--- config.mk ---
export PLATFORM = ihp-sg13g2
export DESIGN_NAME = pipe_stage_reg_flat
export DESIGN_NICKNAME = d
export VERILOG_FILES = /design/src/rtl/pipe_stage_reg_if.sv /design/src/rtl/pipe_stage_reg.sv /design/src/flat_wrapper.sv
export SDC_FILE = /design/constraint.sdc
export NUM_CORES = 1
export LEC_CHECK = 0
export ABC_AREA = 1
export ABC_CLOCK_PERIOD_IN_PS = 8700
export CAP_MARGIN = 20
export CORE_MARGIN = 24
export CORE_UTILIZATION = 40
export DETAILED_ROUTE_END_ITERATION = 12
export DONT_BUFFER_PORTS = 1
export GPL_ROUTABILITY_DRIVEN = 0
export PLACE_DENSITY = 0.63
export SYNTH_ARGS = -nofsm -noshare
export SYNTH_HDL_FRONTEND = slang
export SYNTH_SLANG_ARGS = --single-unit
--- constraint.sdc ---
create_clock -name clk -period 8.7 [get_ports clk]
set_clock_uncertainty 0.15 [all_clocks]
set_input_delay 1.74 -clock clk [delete_from_list [all_inputs] [get_ports clk]]
set_output_delay 1.74 -clock clk [all_outputs]
set_load 0.1 [all_outputs]
--- src/rtl/pipe_stage_reg_if.sv ---
// ---------------------------------------------------------------------------
// pipe_stage_reg_if
//   Bundles the upstream and downstream sides of one inter-stage pipeline
//   register (valid/ready handshake plus the PC/instruction/data/exception/
//   branch-delay payload).
//
// Parameters:
//   DATA_LANES  number of 32-bit data lanes (1..8)
//   EXC_W       exception-code width
//
// Signals:
//   in_valid, in_ready                         upstream handshake
//   pc_i, instr_i, data_i, exc_i, bd_i         upstream payload
//   out_valid, out_ready                       downstream handshake
//   pc_o, instr_o, data_o, exc_o, bd_o         registered payload
//
// Modports:
//   slave   the pipeline register itself
//   master  the surrounding stages (drives upstream payload, consumes output)
// ---------------------------------------------------------------------------
interface pipe_stage_reg_if #(
    parameter int DATA_LANES = 3,
    parameter int EXC_W      = 5
);
    logic                       in_valid;
    logic                       in_ready;
    logic [31:0]                pc_i;
    logic [31:0]                instr_i;
    logic [32*DATA_LANES-1:0]   data_i;
    logic [EXC_W-1:0]           exc_i;
    logic                       bd_i;

    logic                       out_valid;
    logic                       out_ready;
    logic [31:0]                pc_o;
    logic [31:0]                instr_o;
    logic [32*DATA_LANES-1:0]   data_o;
    logic [EXC_W-1:0]           exc_o;
    logic                       bd_o;

    modport slave (
        input  in_valid, pc_i, instr_i, data_i, exc_i, bd_i, out_ready,
        output in_ready, out_valid, pc_o, instr_o, data_o, exc_o, bd_o
    );

    modport master (
        output in_valid, pc_i, instr_i, data_i, exc_i, bd_i, out_ready,
        input  in_ready, out_valid, pc_o, instr_o, data_o, exc_o, bd_o
    );
endinterface

--- src/rtl/pipe_stage_reg.sv ---
// ---------------------------------------------------------------------------
// pipe_stage_reg
//   Inter-stage pipeline register for the five-stage MIPS core (D/E, E/M,
//   M/W). Holds PC, instruction, DATA_LANES 32-bit data lanes, exception code
//   and branch-delay flag behind a valid/ready handshake.
//
//   - req   : drop everything, present HANDLER_PC with a NOP payload.
//   - flush : drop everything, present pc_i with a NOP payload.
//   - When the entry is consumed with nothing to replace it, the payload
//     becomes a NOP and pc_o holds, so consumers ignoring out_valid see a NOP.
//   Priority: reset > req > flush > handshake.
//
// Configuration macro PIPE_STAGE_SKID_EN:
//   defined   : one-entry skid buffer, in_ready = ~skid_valid (registered,
//               no combinational path from out_ready).
//   undefined : single register, in_ready = ~out_valid | out_ready.
//
// Ports:
//   clk    clock, all state updates on posedge
//   reset  asynchronous, active-high
//   req    exception request (flush + load HANDLER_PC)
//   flush  bubble flush (eret, mispredict)
//   bus    pipe_stage_reg_if.slave, handshake and payload
// ---------------------------------------------------------------------------
module pipe_stage_reg #(
    parameter int          DATA_LANES = 3,
    parameter int          EXC_W      = 5,
    parameter logic [31:0] RESET_PC   = 32'h0000_3000,
    parameter logic [31:0] HANDLER_PC = 32'h0000_4180
) (
    input  logic              clk,
    input  logic              reset,
    input  logic              req,
    input  logic              flush,
    pipe_stage_reg_if.slave   bus
);

    typedef struct packed {
        logic [31:0]              pc;
        logic [31:0]              instr;
        logic [32*DATA_LANES-1:0] data;
        logic [EXC_W-1:0]         exc;
        logic                     bd;
    } entry_t;

    // NOP payload carrying a given PC.
    function automatic entry_t make_bubble(input logic [31:0] pc);
        entry_t e;
        e    = '0;
        e.pc = pc;
        return e;
    endfunction

    entry_t in_entry;
    entry_t main_q, main_d;
    logic   main_valid_q, main_valid_d;
    logic   in_ready;
    logic   accept;
    logic   consume;

    assign in_entry = '{pc:    bus.pc_i,
                        instr: bus.instr_i,
                        data:  bus.data_i,
                        exc:   bus.exc_i,
                        bd:    bus.bd_i};

    assign accept  = bus.in_valid & in_ready;
    assign consume = main_valid_q & bus.out_ready;

`ifdef PIPE_STAGE_SKID_EN
    entry_t skid_q, skid_d;
    logic   skid_valid_q, skid_valid_d;

    // Skid occupancy is a flop, so in_ready never sees out_ready directly.
    assign in_ready = ~skid_valid_q;

    always_comb begin
        // NOTE: every output of this block gets a default first so no path
        // leaves it unassigned, which would infer a latch.
        main_d       = main_q;
        main_valid_d = main_valid_q;
        skid_d       = skid_q;
        skid_valid_d = skid_valid_q;

        if (!main_valid_q) begin
            // Skid can only be occupied while main is full.
            if (accept) begin
                main_d       = in_entry;
                main_valid_d = 1'b1;
            end
        end else if (consume) begin
            if (skid_valid_q) begin
                main_d       = skid_q;
                skid_d       = '0;
                skid_valid_d = 1'b0;
            end else if (accept) begin
                main_d = in_entry;
            end else begin
                main_d       = make_bubble(main_q.pc);
                main_valid_d = 1'b0;
            end
        end else if (accept) begin
            skid_d       = in_entry;
            skid_valid_d = 1'b1;
        end

        if (req) begin
            main_d       = make_bubble(HANDLER_PC);
            main_valid_d = 1'b0;
            skid_d       = '0;
            skid_valid_d = 1'b0;
        end else if (flush) begin
            main_d       = make_bubble(bus.pc_i);
            main_valid_d = 1'b0;
            skid_d       = '0;
            skid_valid_d = 1'b0;
        end
    end

    always_ff @(posedge clk or posedge reset) begin
        if (reset) begin
            // NOTE: the skid payload is a single entry, so it is reset with
            // the rest rather than left uninitialised like a RAM.
            skid_q       <= '0;
            skid_valid_q <= 1'b0;
        end else begin
            skid_q       <= skid_d;
            skid_valid_q <= skid_valid_d;
        end
    end
`else
    // Ready whenever the register is empty or is being drained this cycle.
    assign in_ready = ~main_valid_q | bus.out_ready;

    always_comb begin
        main_d       = main_q;
        main_valid_d = main_valid_q;

        if (accept) begin
            main_d       = in_entry;
            main_valid_d = 1'b1;
        end else if (consume) begin
            main_d       = make_bubble(main_q.pc);
            main_valid_d = 1'b0;
        end

        if (req) begin
            main_d       = make_bubble(HANDLER_PC);
            main_valid_d = 1'b0;
        end else if (flush) begin
            main_d       = make_bubble(bus.pc_i);
            main_valid_d = 1'b0;
        end
    end
`endif

    always_ff @(posedge clk or posedge reset) begin
        if (reset) begin
            // NOTE: state registers use non-blocking assignments so every
            // flop samples pre-edge values regardless of statement order.
            main_q       <= make_bubble(RESET_PC);
            main_valid_q <= 1'b0;
        end else begin
            main_q       <= main_d;
            main_valid_q <= main_valid_d;
        end
    end

    assign bus.in_ready  = in_ready;
    assign bus.out_valid = main_valid_q;
    assign bus.pc_o      = main_q.pc;
    assign bus.instr_o   = main_q.instr;
    assign bus.data_o    = main_q.data;
    assign bus.exc_o     = main_q.exc;
    assign bus.bd_o      = main_q.bd;

endmodule

--- src/flat_wrapper.sv ---
// flat-port wrapper written by rule: the top's interface ports become plain ports
module pipe_stage_reg_flat 
#(
    parameter int          DATA_LANES = 3,
    parameter int          EXC_W      = 5,
    parameter logic [31:0] RESET_PC   = 32'h0000_3000,
    parameter logic [31:0] HANDLER_PC = 32'h0000_4180
)
  (clk, reset, req, flush, bus_in_valid, bus_pc_i, bus_instr_i, bus_data_i, bus_exc_i, bus_bd_i, bus_out_ready, bus_in_ready, bus_out_valid, bus_pc_o, bus_instr_o, bus_data_o, bus_exc_o, bus_bd_o);
  pipe_stage_reg_if #(.DATA_LANES(DATA_LANES), .EXC_W(EXC_W)) bus_i ();
  input  logic clk;
  input  logic reset;
  input  logic req;
  input  logic flush;
  input wire logic [$bits(bus_i.in_valid)-1:0] bus_in_valid;
  input wire logic [$bits(bus_i.pc_i)-1:0] bus_pc_i;
  input wire logic [$bits(bus_i.instr_i)-1:0] bus_instr_i;
  input wire logic [$bits(bus_i.data_i)-1:0] bus_data_i;
  input wire logic [$bits(bus_i.exc_i)-1:0] bus_exc_i;
  input wire logic [$bits(bus_i.bd_i)-1:0] bus_bd_i;
  input wire logic [$bits(bus_i.out_ready)-1:0] bus_out_ready;
  output wire logic [$bits(bus_i.in_ready)-1:0] bus_in_ready;
  output wire logic [$bits(bus_i.out_valid)-1:0] bus_out_valid;
  output wire logic [$bits(bus_i.pc_o)-1:0] bus_pc_o;
  output wire logic [$bits(bus_i.instr_o)-1:0] bus_instr_o;
  output wire logic [$bits(bus_i.data_o)-1:0] bus_data_o;
  output wire logic [$bits(bus_i.exc_o)-1:0] bus_exc_o;
  output wire logic [$bits(bus_i.bd_o)-1:0] bus_bd_o;
  assign bus_i.in_valid = bus_in_valid;
  assign bus_i.pc_i = bus_pc_i;
  assign bus_i.instr_i = bus_instr_i;
  assign bus_i.data_i = bus_data_i;
  assign bus_i.exc_i = bus_exc_i;
  assign bus_i.bd_i = bus_bd_i;
  assign bus_i.out_ready = bus_out_ready;
  assign bus_in_ready = bus_i.in_ready;
  assign bus_out_valid = bus_i.out_valid;
  assign bus_pc_o = bus_i.pc_o;
  assign bus_instr_o = bus_i.instr_o;
  assign bus_data_o = bus_i.data_o;
  assign bus_exc_o = bus_i.exc_o;
  assign bus_bd_o = bus_i.bd_o;
  pipe_stage_reg #(.DATA_LANES(DATA_LANES), .EXC_W(EXC_W), .RESET_PC(RESET_PC), .HANDLER_PC(HANDLER_PC)) u_core (.clk(clk), .reset(reset), .req(req), .flush(flush), .bus(bus_i));
endmodule
==> results of run 1 <==
==> logic make-up (layout without fill, tap and decap cells) <==
family                 after synthesis  after routing  share of synthesized area (%)
DFF                                167            167                           57.7
buffers and inverters              112            213                           8.65
and+or+nand+nor                    504            504                           33.6
AOI/OAI and AO/OA                    1              1                         0.0640
==> flip-flops by register name, summed over array words and instances, names as in the netlist <==
signal / count
u_core.bus.instr_o: 32
u_core.bus.exc_o: 5
u_core.bus.pc_o: 32
u_core.bus.out_valid: 1
u_core.bus.data_o: 96
u_core.bus.bd_o: 1
==> worst reg2reg max path: stages, from the launching register on <==
cell and delay (ns):
dfrbpq_1 0.51, nand2_2 0.57, nand2_2 0.11, buf_1 0.17, buf_1 0.17, buf_1 0.18, buf_1 0.20, buf_1 0.16
buf_1 0.18, buf_1 0.17, buf_1 0.16, nand4_1 0.12, nand2_1 0.06
==> cell type report <==
class | count | area [sq um]
Timing Repair Buffer | 149 | 1080
Clock buffer | 49 | 1500
Inverter | 8 | 45.4
Clock inverter | 7 | 38.1
Fill cell | 2074 | 19200
Sequential cell | 167 | 8180
Multi-Input combinational cell | 505 | 4770
==> placed cells by master, fill, tap and decap left out, drive strengths merged <==
master,count
a21oi,1
buf,198
dfrbpq,167
inv,15
nand2,170
nand3,64
nand4,268
nor2,1
nor2b,1
==> per-layer routing <==
metal   wire (microns)  vias up  track usage [%]
Metal5               0        -                0
Metal4            1010        0            0.244
Metal3           17200      162             13.7
Metal2           19100     3321             21.4
Metal1               -     3257                -
==> path summary, 6_finish.rpt <==
path                       cells after the start                      to                 start  slack, ns
max                                            2            bus_in_ready         bus_out_ready       4.68
min                                            2     u_core.bus.pc_o[13]   u_core.bus.pc_o[13]       0.19
min reg2reg                                    2     u_core.bus.pc_o[13]   u_core.bus.pc_o[13]       0.19
max in group asynchronous                      5   u_core.bus.data_o[74]                 reset       5.87
max reg2reg                                   12  u_core.bus.instr_o[18]  u_core.bus.out_valid       5.69
min in group asynchronous                      1      u_core.bus.pc_o[9]                 reset       1.52
==> stage by stage <==
| step | instance area (sq um) | total power, mW | util [%] | hold WS (ns) | std cells |
|---|---|---|---|---|---|
| after detailed placement | 14100 | 1.27 | 40.4 | 0.194 | 829 |
| after CTS | 15600 | 2.07 | 44.8 | 0.192 | 885 |
| final | 15600 | 2.06 | 44.8 | 0.192 | 885 |
| after floorplan | 14200 | 1.26 | - | 0.149 | 784 |
| after global routing | 15600 | 2.12 | 44.8 | 0.215 | 885 |
| after global placement | 14100 | 1.27 | 40.4 | 0.172 | 829 |
==> power groups by stage <==
stage	combinational (mW)	sequential [mW]	clock, mW
after floorplan	0.0665	1.19	0
after global placement	0.0699	1.20	0
after detailed placement	0.0717	1.20	0
after CTS	0.0715	1.19	0.814
after global routing	0.0808	1.19	0.850
final	0.0717	1.19	0.803
==> metrics, run 1 <==
status complete, but fails checks; failing checks max-fanout violations; RSZ-0062 raised after global routing no; top-area cell type share of the netlist area 57.7%; Int Pwr 1.64 mW; io pins 340; placed wire-length estimate 30000 microns; Synth Net Count 956; WP buf/inv 1; H-tree depth 5; Initial Util 40.7%; min Tclk post-route 4.02 ns; Remaining Overflow, GRT 0; Clk pwr share 39.0%; number of iterations in the first detailed-routing pass 5; top_reg_cell synth dfrbpq_1; WL final 37400 microns; # Taps 0; gr usage total 8.63%; vias in the first global route 6674; max cap viols 0; VDD IR-drop max 0.00421 V; critical path cell sequence inv_2 -> nand2_2; Critical Path Source Type input port; max_slew headroom 79.5%; top cell type by total area after synthesis dfrbpq_1; switching share of power 20.4%; largest net degree at the start of global routing 137; Die X 236 microns; worst skew pair latency 0.36 ns; area grow syn2layout 10.2%; Iter 0 DRT Violations 547; Post-DRT Antenna Nets 0; CTS tree built; Tightest Hold Check Type register to register; top post-synthesis cells by area dfrbpq_1, nand4_1, nand2_1; Clock Path Buffers 3; Synth cell types 14; final setup vio count 0; slowest cell on the critical path nand2_2; Row Count 49; top cells by count, synth nand4_1, dfrbpq_1, nand2_1, nand3_1; Worst-Margin Slew 0.515 ns; number of synthesis warnings 1; DRC Markers 0; Fin. Hold Viols 0; ratio of cells with drive above 1 in the final layout 5.99%; synthesized instance count 784; root buffer cell buf_8; Achievable Freq 249 MHz; register area share after synthesis 57.7%; Post-Place Worst Slack 4.62 ns; clock slew at reported path FFs 0.03 ns; Avg WL per Cell 42.2 microns; combinational power share 3.5%; net switching power 421 uW; Post CTS Setup Buffer Count 0; post-synthesis register bit count 167; final net count 1052; setup_tns 0 ns; Tcrit/Tclk final 46.2%; Setup CP Type input port to output port; Worst Path Max Fanout 8; die height 236 microns; top-count cell post-synth nand4_1; Avg Synthesized Cell Area 18.1 sq um; Reg power frac 57.6%; WP data required 6.81 ns; Critical Path AT 2.13 ns; first-pass GRT wire length 53600 microns; Power Density 132 mW/mm^2; Hold-fix buffers, CTS 0; area of the core 0.0349 sq mm; Cell Area, Synth 0.0142 sq mm; max-fanout violation count 1; CP endpoint kind output port; DIE AREA 0.0558 sq mm; via count 6740; Largest delay share family, worst path simple AND/OR/NAND/NOR gates; setup ws final 4.68 ns; initial antenna violation count 0; Slew Viols, Final 0; input/output buffers 0; vias per inst 7.62; Leak Pwr 1280 nW; CTS sink cnt 167; Inserted Clock Buffers 49; Worst path max stage delay 0.35 ns; Inserted Diodes 0; post-CTS resize count 0
Note: power is estimated with default switching activity, not from simulation.
==> run 2: changes to the inputs <==
--- a/config.mk
+++ b/config.mk
@@ -6,7 +6,7 @@
 export NUM_CORES = 1
 export LEC_CHECK = 0
 export ABC_AREA = 1
-export ABC_CLOCK_PERIOD_IN_PS = 8700
+export ABC_CLOCK_PERIOD_IN_PS = 3800
 export CAP_MARGIN = 20
 export CORE_MARGIN = 24
 export CORE_UTILIZATION = 40
==> constraint.sdc (replaced) <==
create_clock -name clk -period 3.8 [get_ports clk]
set_clock_uncertainty 0.15 [all_clocks]
set_input_delay 0.76 -clock clk [delete_from_list [all_inputs] [get_ports clk]]
set_output_delay 0.76 -clock clk [all_outputs]
set_load 0.1 [all_outputs]
==> metrics, run 2 (same netlist as run 1, synthesis figures left out) <==
R2R Path Start u_core.bus.out_valid (unchanged); Avg WL per Cell 42.5 microns (was 42.2 microns); io pins 340 (unchanged); Setup CP Type register to output port (was input port to output port); R2R depth 8 (was 12); Leak Pwr 1290 nW (was 1280 nW); placed wire-length estimate 30400 microns (was 30000 microns); input/output buffers 0 (unchanged); first-pass GRT wire length 54600 microns (was 53600 microns); max_slew headroom 80.3% (was 79.5%); Fin Hold WS 0.182 ns (was 0.192 ns); clock slew at reported path FFs 0.03 ns (about the same); CP Launch Point u_core.bus.out_valid (was bus_out_ready); area of the core 0.0349 sq mm (unchanged); CTS sink cnt 167 (unchanged); Iter 0 DRT Violations 573 (was 547); status complete, but fails checks (unchanged); final net count 1057 (was 1052); Metal3 GRT Util 14.1% (was 13.7%); Clock Path Buffers 3 (unchanged); DRC Markers 0 (unchanged); Die X 236 microns (unchanged); Tightest Hold Check Type register to register (unchanged); Hold-fix buffers, CTS 0 (unchanged); max-fanout violation count 1 (unchanged); Slew Viols, Final 0 (unchanged); vias in the first global route 6738 (was 6674); setup_tns 0 ns (unchanged); area grow syn2layout 10.5% (was 10.2%); Inserted Clock Buffers 49 (unchanged); Fin. Hold Viols 0 (unchanged); via count 6644 (was 6740); largest net degree at the start of global routing 137 (unchanged); # Taps 0 (unchanged); most common cell after layout, fill and taps aside nand4_1 (unchanged); vias per inst 7.47 (was 7.62); Post CTS Setup Buffer Count 0 (unchanged); die height 236 microns (unchanged); number of iterations in the first detailed-routing pass 4 (was 5); Critical Path AT 1.39 ns (was 2.13 ns); ratio of cells with drive above 1 in the final layout 6.29% (was 5.99%); CTS tree built (unchanged); post-CTS resize count 0 (unchanged); max reg flops 96 (unchanged); H-tree depth 5 (unchanged); GRT Metal2 Usage 21.7% (was 21.4%); Inserted Diodes 0 (unchanged); min Tclk post-route 2.30 ns; Power Density 302 mW/mm^2 (was 132 mW/mm^2); Critical Path Source Type register (was input port); root buffer cell buf_8 (unchanged); WL final 37800 microns (was 37400 microns); filler cell count 2024 (was 2074); final setup vio count 0 (unchanged); Post-DRT Antenna Nets 0 (unchanged); Initial Util 40.7% (unchanged); WP data required 2.89 ns (was 6.81 ns); failing checks max-fanout violations (unchanged); Tot Pwr 4.73 mW (was 2.06 mW); Achievable Freq 434 MHz; Hold Path Cell Cnt 2 (unchanged); most frequent cells in the layout nand4_1, nand2_1, dfrbpq_1 (unchanged); gr usage total 8.78% (was 8.63%); Worst-Margin Slew 0.493 ns (was 0.515 ns); hold_sp u_core.bus.pc_o[13] (unchanged); grt Metal4 use 0.165% (was 0.244%); max cap viols 0 (unchanged); Remaining Overflow, GRT 0 (unchanged); Worst Path Max Fanout 7 (was 8); CP endpoint kind output port (unchanged); worst skew pair latency 0.36 ns (about the same); Row Count 49 (unchanged); initial antenna violation count 0 (unchanged); RSZ-0062 raised after global routing no (unchanged); DIE AREA 0.0558 sq mm (unchanged); VDD IR-drop max 0.00435 V (was 0.00421 V); Tcrit/Tclk final 60.6%; layer with the highest usage Metal2 (unchanged)
-- run 2: per-stage QoR --
step,instances,setup slack [ns],cell area (sq um),utilization (%)
global placement,834,1.47,14100,40.5
floorplan,784,1.24,14200,-
finish,890,1.50,15700,44.9
global route,890,1.39,15700,44.9
CTS,890,1.46,15700,44.9
detailed placement,834,1.43,14100,40.5
-- run 2: critical path, cell delays in order, from the launching register on --
cell and delay, ns:
dfrbpq_1 0.49, nand2_2 0.22, buf_2 0.30
-- run 2: cell type report --
type | instances | area (sq um) | share of cell area, %
multi-input combinational | 505 | 4770 | 30.4
sequential | 167 | 8180 | 52.2
inverter | 8 | 47.2 | 0.301
clock buffer | 49 | 1500 | 9.60
timing repair buffer | 154 | 1120 | 7.16
clock inverter | 7 | 38.1 | 0.243
-- run 2: report_power, final --
group          switching [mW]  internal [mW]  total (mW)
Combinational           0.120         0.0459       0.166
Clock                   0.589           1.25        1.84
Sequential              0.262           2.46        2.72
-- run 2: path summary, 6_finish.rpt --
kind | slack [ns] | end
setup / recovery | 1.50 | bus_in_ready
hold / removal | 0.18 | u_core.bus.pc_o[13]
setup reg to reg | 1.67 | u_core.bus.data_o[31]
hold reg to reg | 0.18 | u_core.bus.pc_o[13]
max in group asynchronous | 2.18 | u_core.bus.instr_o[30]
min in group asynchronous | 0.46 | u_core.bus.instr_o[8]
-- run 2: metal layers --
metal,vias to the layer above,wire length (microns)
Metal1,3250,-
Metal2,3247,19500
Metal3,147,17300
Metal4,0,989
Metal5,-,0
==> run 3: changes to the inputs <==
--- a/config.mk
+++ b/config.mk
@@ -6,14 +6,14 @@
 export NUM_CORES = 1
 export LEC_CHECK = 0
 export ABC_AREA = 1
-export ABC_CLOCK_PERIOD_IN_PS = 3800
+export ABC_CLOCK_PERIOD_IN_PS = 2100
 export CAP_MARGIN = 20
 export CORE_MARGIN = 24
 export CORE_UTILIZATION = 40
 export DETAILED_ROUTE_END_ITERATION = 12
 export DONT_BUFFER_PORTS = 1
 export GPL_ROUTABILITY_DRIVEN = 0
-export PLACE_DENSITY = 0.63
+export PLACE_DENSITY = 0.66
 export SYNTH_ARGS = -nofsm -noshare
 export SYNTH_HDL_FRONTEND = slang
 export SYNTH_SLANG_ARGS = --single-unit
==> constraint.sdc (replaced) <==
create_clock -name clk -period 2.1 [get_ports clk]
set_clock_uncertainty 0.15 [all_clocks]
set_input_delay 0.42 -clock clk [delete_from_list [all_inputs] [get_ports clk]]
set_output_delay 0.42 -clock clk [all_outputs]
set_load 0.1 [all_outputs]
==> metrics, run 3 (same netlist as run 1, synthesis figures left out) <==
first-pass GRT wire length 57800 microns (was 54600 microns); area of the core 0.0349 sq mm (unchanged); root buffer cell buf_8 (unchanged); critical path cell sequence nand2_2 -> buf_2 -> buf_2 (was nand2_2 -> buf_2); Remaining Overflow, GRT 0 (unchanged); max reg flops 96 (unchanged); vias in the first global route 7083 (was 6738); input/output buffers 0 (unchanged); filler cell count 1866 (was 2024); CTS tree built (unchanged); Crit path top cell by count buf_2; final net count 1196 (was 1057); WP data required 1.53 ns (was 2.89 ns); WL final 40600 microns (was 37800 microns); Setup CP Type register to output port (unchanged); io pins 340 (unchanged); Tcrit/Tclk final 81.2%; Power Density 490 mW/mm^2 (was 302 mW/mm^2); most frequent cells in the layout nand4_1, nand2_1, dfrbpq_1 (unchanged); placed wire-length estimate 30800 microns (was 30400 microns); Worst-Margin Slew 0.498 ns (was 0.493 ns); Critical Path Source Type register (unchanged); most common cell after layout, fill and taps aside nand4_1 (unchanged); slowest cell on the critical path buf_2 (was dfrbpq_1); Critical Path AT 1.14 ns (was 1.39 ns); Clock Path Buffers 3 (unchanged); Post-DRT Antenna Nets 0 (unchanged); Leak Pwr 1200 nW (was 1290 nW); max cap viols 0 (unchanged); Die X 236 microns (unchanged); Fin Hold WS 0.0196 ns (was 0.182 ns); Iter 0 DRT Violations 633 (was 573); max-fanout violation count 1 (unchanged); Tightest Hold Check Type input port to register (was register to register); Slew Viols, Final 0 (unchanged); area grow syn2layout 25.5% (was 10.5%); Inserted Clock Buffers 49 (unchanged); status complete, but fails checks (unchanged); Avg WL per Cell 39.5 microns (was 42.5 microns); largest net degree at the start of global routing 137 (unchanged); worst skew pair latency 0.37 ns (was 0.36 ns); via count 7393 (was 6644); setup_tns 0 ns (unchanged); Fin. Hold Viols 0 (unchanged); clock slew at reported path FFs 0.03 ns (about the same); Register Area 0.00818 sq mm (unchanged); H-tree depth 5 (unchanged); max_slew headroom 80.1% (was 80.3%); die height 236 microns (unchanged); RSZ-0062 raised after global routing no (unchanged); final setup vio count 0 (unchanged); ratio of cells with drive above 1 in the final layout 7.48% (was 6.29%); Row Count 49 (unchanged); initial antenna violation count 0 (unchanged); Initial Util 40.7% (unchanged); post-CTS resize count 0 (unchanged); number of iterations in the first detailed-routing pass 5 (was 4); Reg2Reg Setup Slack 0.64 ns (was 1.67 ns); CTS sink cnt 167 (unchanged); Multi-input gate area 0.00477 sq mm (unchanged); min Tclk post-route 1.71 ns; CP endpoint kind output port (unchanged); Worst path max stage delay 0.24 ns (was 0.49 ns); DIE AREA 0.0558 sq mm (unchanged); vias per inst 7.18 (was 7.47); failing checks max-fanout violations (unchanged); # Taps 0 (unchanged); Inserted Diodes 0 (unchanged); Achievable Freq 586 MHz; Worst Path Max Fanout 8 (was 7); gr usage total 9.30% (was 8.78%); DRC Markers 0 (unchanged); VDD IR-drop max 0.00696 V (was 0.00435 V)
-- run 3: cell count changes in the layout (fill, tap and decap cells not counted) --
cell | previous run | this run
inv_4 | 0 | 1
buf_2 | 2 | 20
buf_8 | 33 | 35
buf_4 | 0 | 1
buf_1 | 152 | 154
inv_2 | 2 | 1
dlygate4sd3_1 | 0 | 116
-- run 3: per-layer routing --
metal	up-vias	wire length, microns	GRT usage (%)
Metal1	3531	-	-
Metal2	3620	21000	23.3
Metal3	238	18200	14.8
Metal4	4	1370	0.102
Metal5	-	6	0
-- run 3: path summary, 6_finish.rpt --
kind                       depth (start not counted)            startpoint                      to
setup / recovery                                   3  u_core.bus.out_valid            bus_in_ready
min in group asynchronous                          1                 reset      u_core.bus.pc_o[1]
hold reg to reg                                    2   u_core.bus.pc_o[13]     u_core.bus.pc_o[13]
setup reg to reg                                   7  u_core.bus.out_valid  u_core.bus.instr_o[17]
hold / removal                                     2        bus_data_i[48]   u_core.bus.data_o[48]
max in group asynchronous                          4                 reset   u_core.bus.data_o[37]
-- run 3: area by class of cell --
| cell class | instances | share of cell area (%) |
|---|---|---|
| flip-flops and latches | 167 | 46.0 |
| multi-input cells | 505 | 26.8 |
| clock buffers | 49 | 8.45 |
| inverters | 8 | 0.285 |
| repair buffers | 293 | 18.3 |
| clock inverters | 7 | 0.214 |
-- run 3: critical path: cells and delay by family, from the launching register on --
| kind | cells | cell delay, ns |
|---|---|---|
| buf+inv | 2 | 0.41 |
| flops | 1 | 0.20 |
| simple gates | 1 | 0.15 |
-- run 3: repair_timing --
| action | CTS | global route |
|---|---|---|
| hold buffers | 98 | 18 |
| endpoints found under the hold margin | 98 | 18 |
| setup buffers | 0 | 0 |
-- run 3: power breakdown --
part	total [mW]	switching [mW]	internal [mW]
clock network	3.34	1.07	2.27
logic	0.468	0.255	0.213
registers	4.92	0.471	4.44
-- run 3: per-stage QoR --
| stage | area, sq um | instances | power, mW | util, % | worst slack [ns] |
|---|---|---|---|---|---|
| 5_1_grt | 17800 | 1029 | 8.94 | 51.1 | 0.296 |
| 4_1_cts | 17500 | 1011 | 8.72 | 50.2 | 0.376 |
| 3_5_place_dp | 14400 | 857 | 5.27 | 41.2 | 0.442 |
| 6_report | 17800 | 1029 | 8.72 | 51.1 | 0.394 |
| 3_3_place_gp | 14400 | 857 | 5.27 | 41.2 | 0.443 |
| 2_1_floorplan | 14200 | 784 | 5.19 | - | 0.498 |
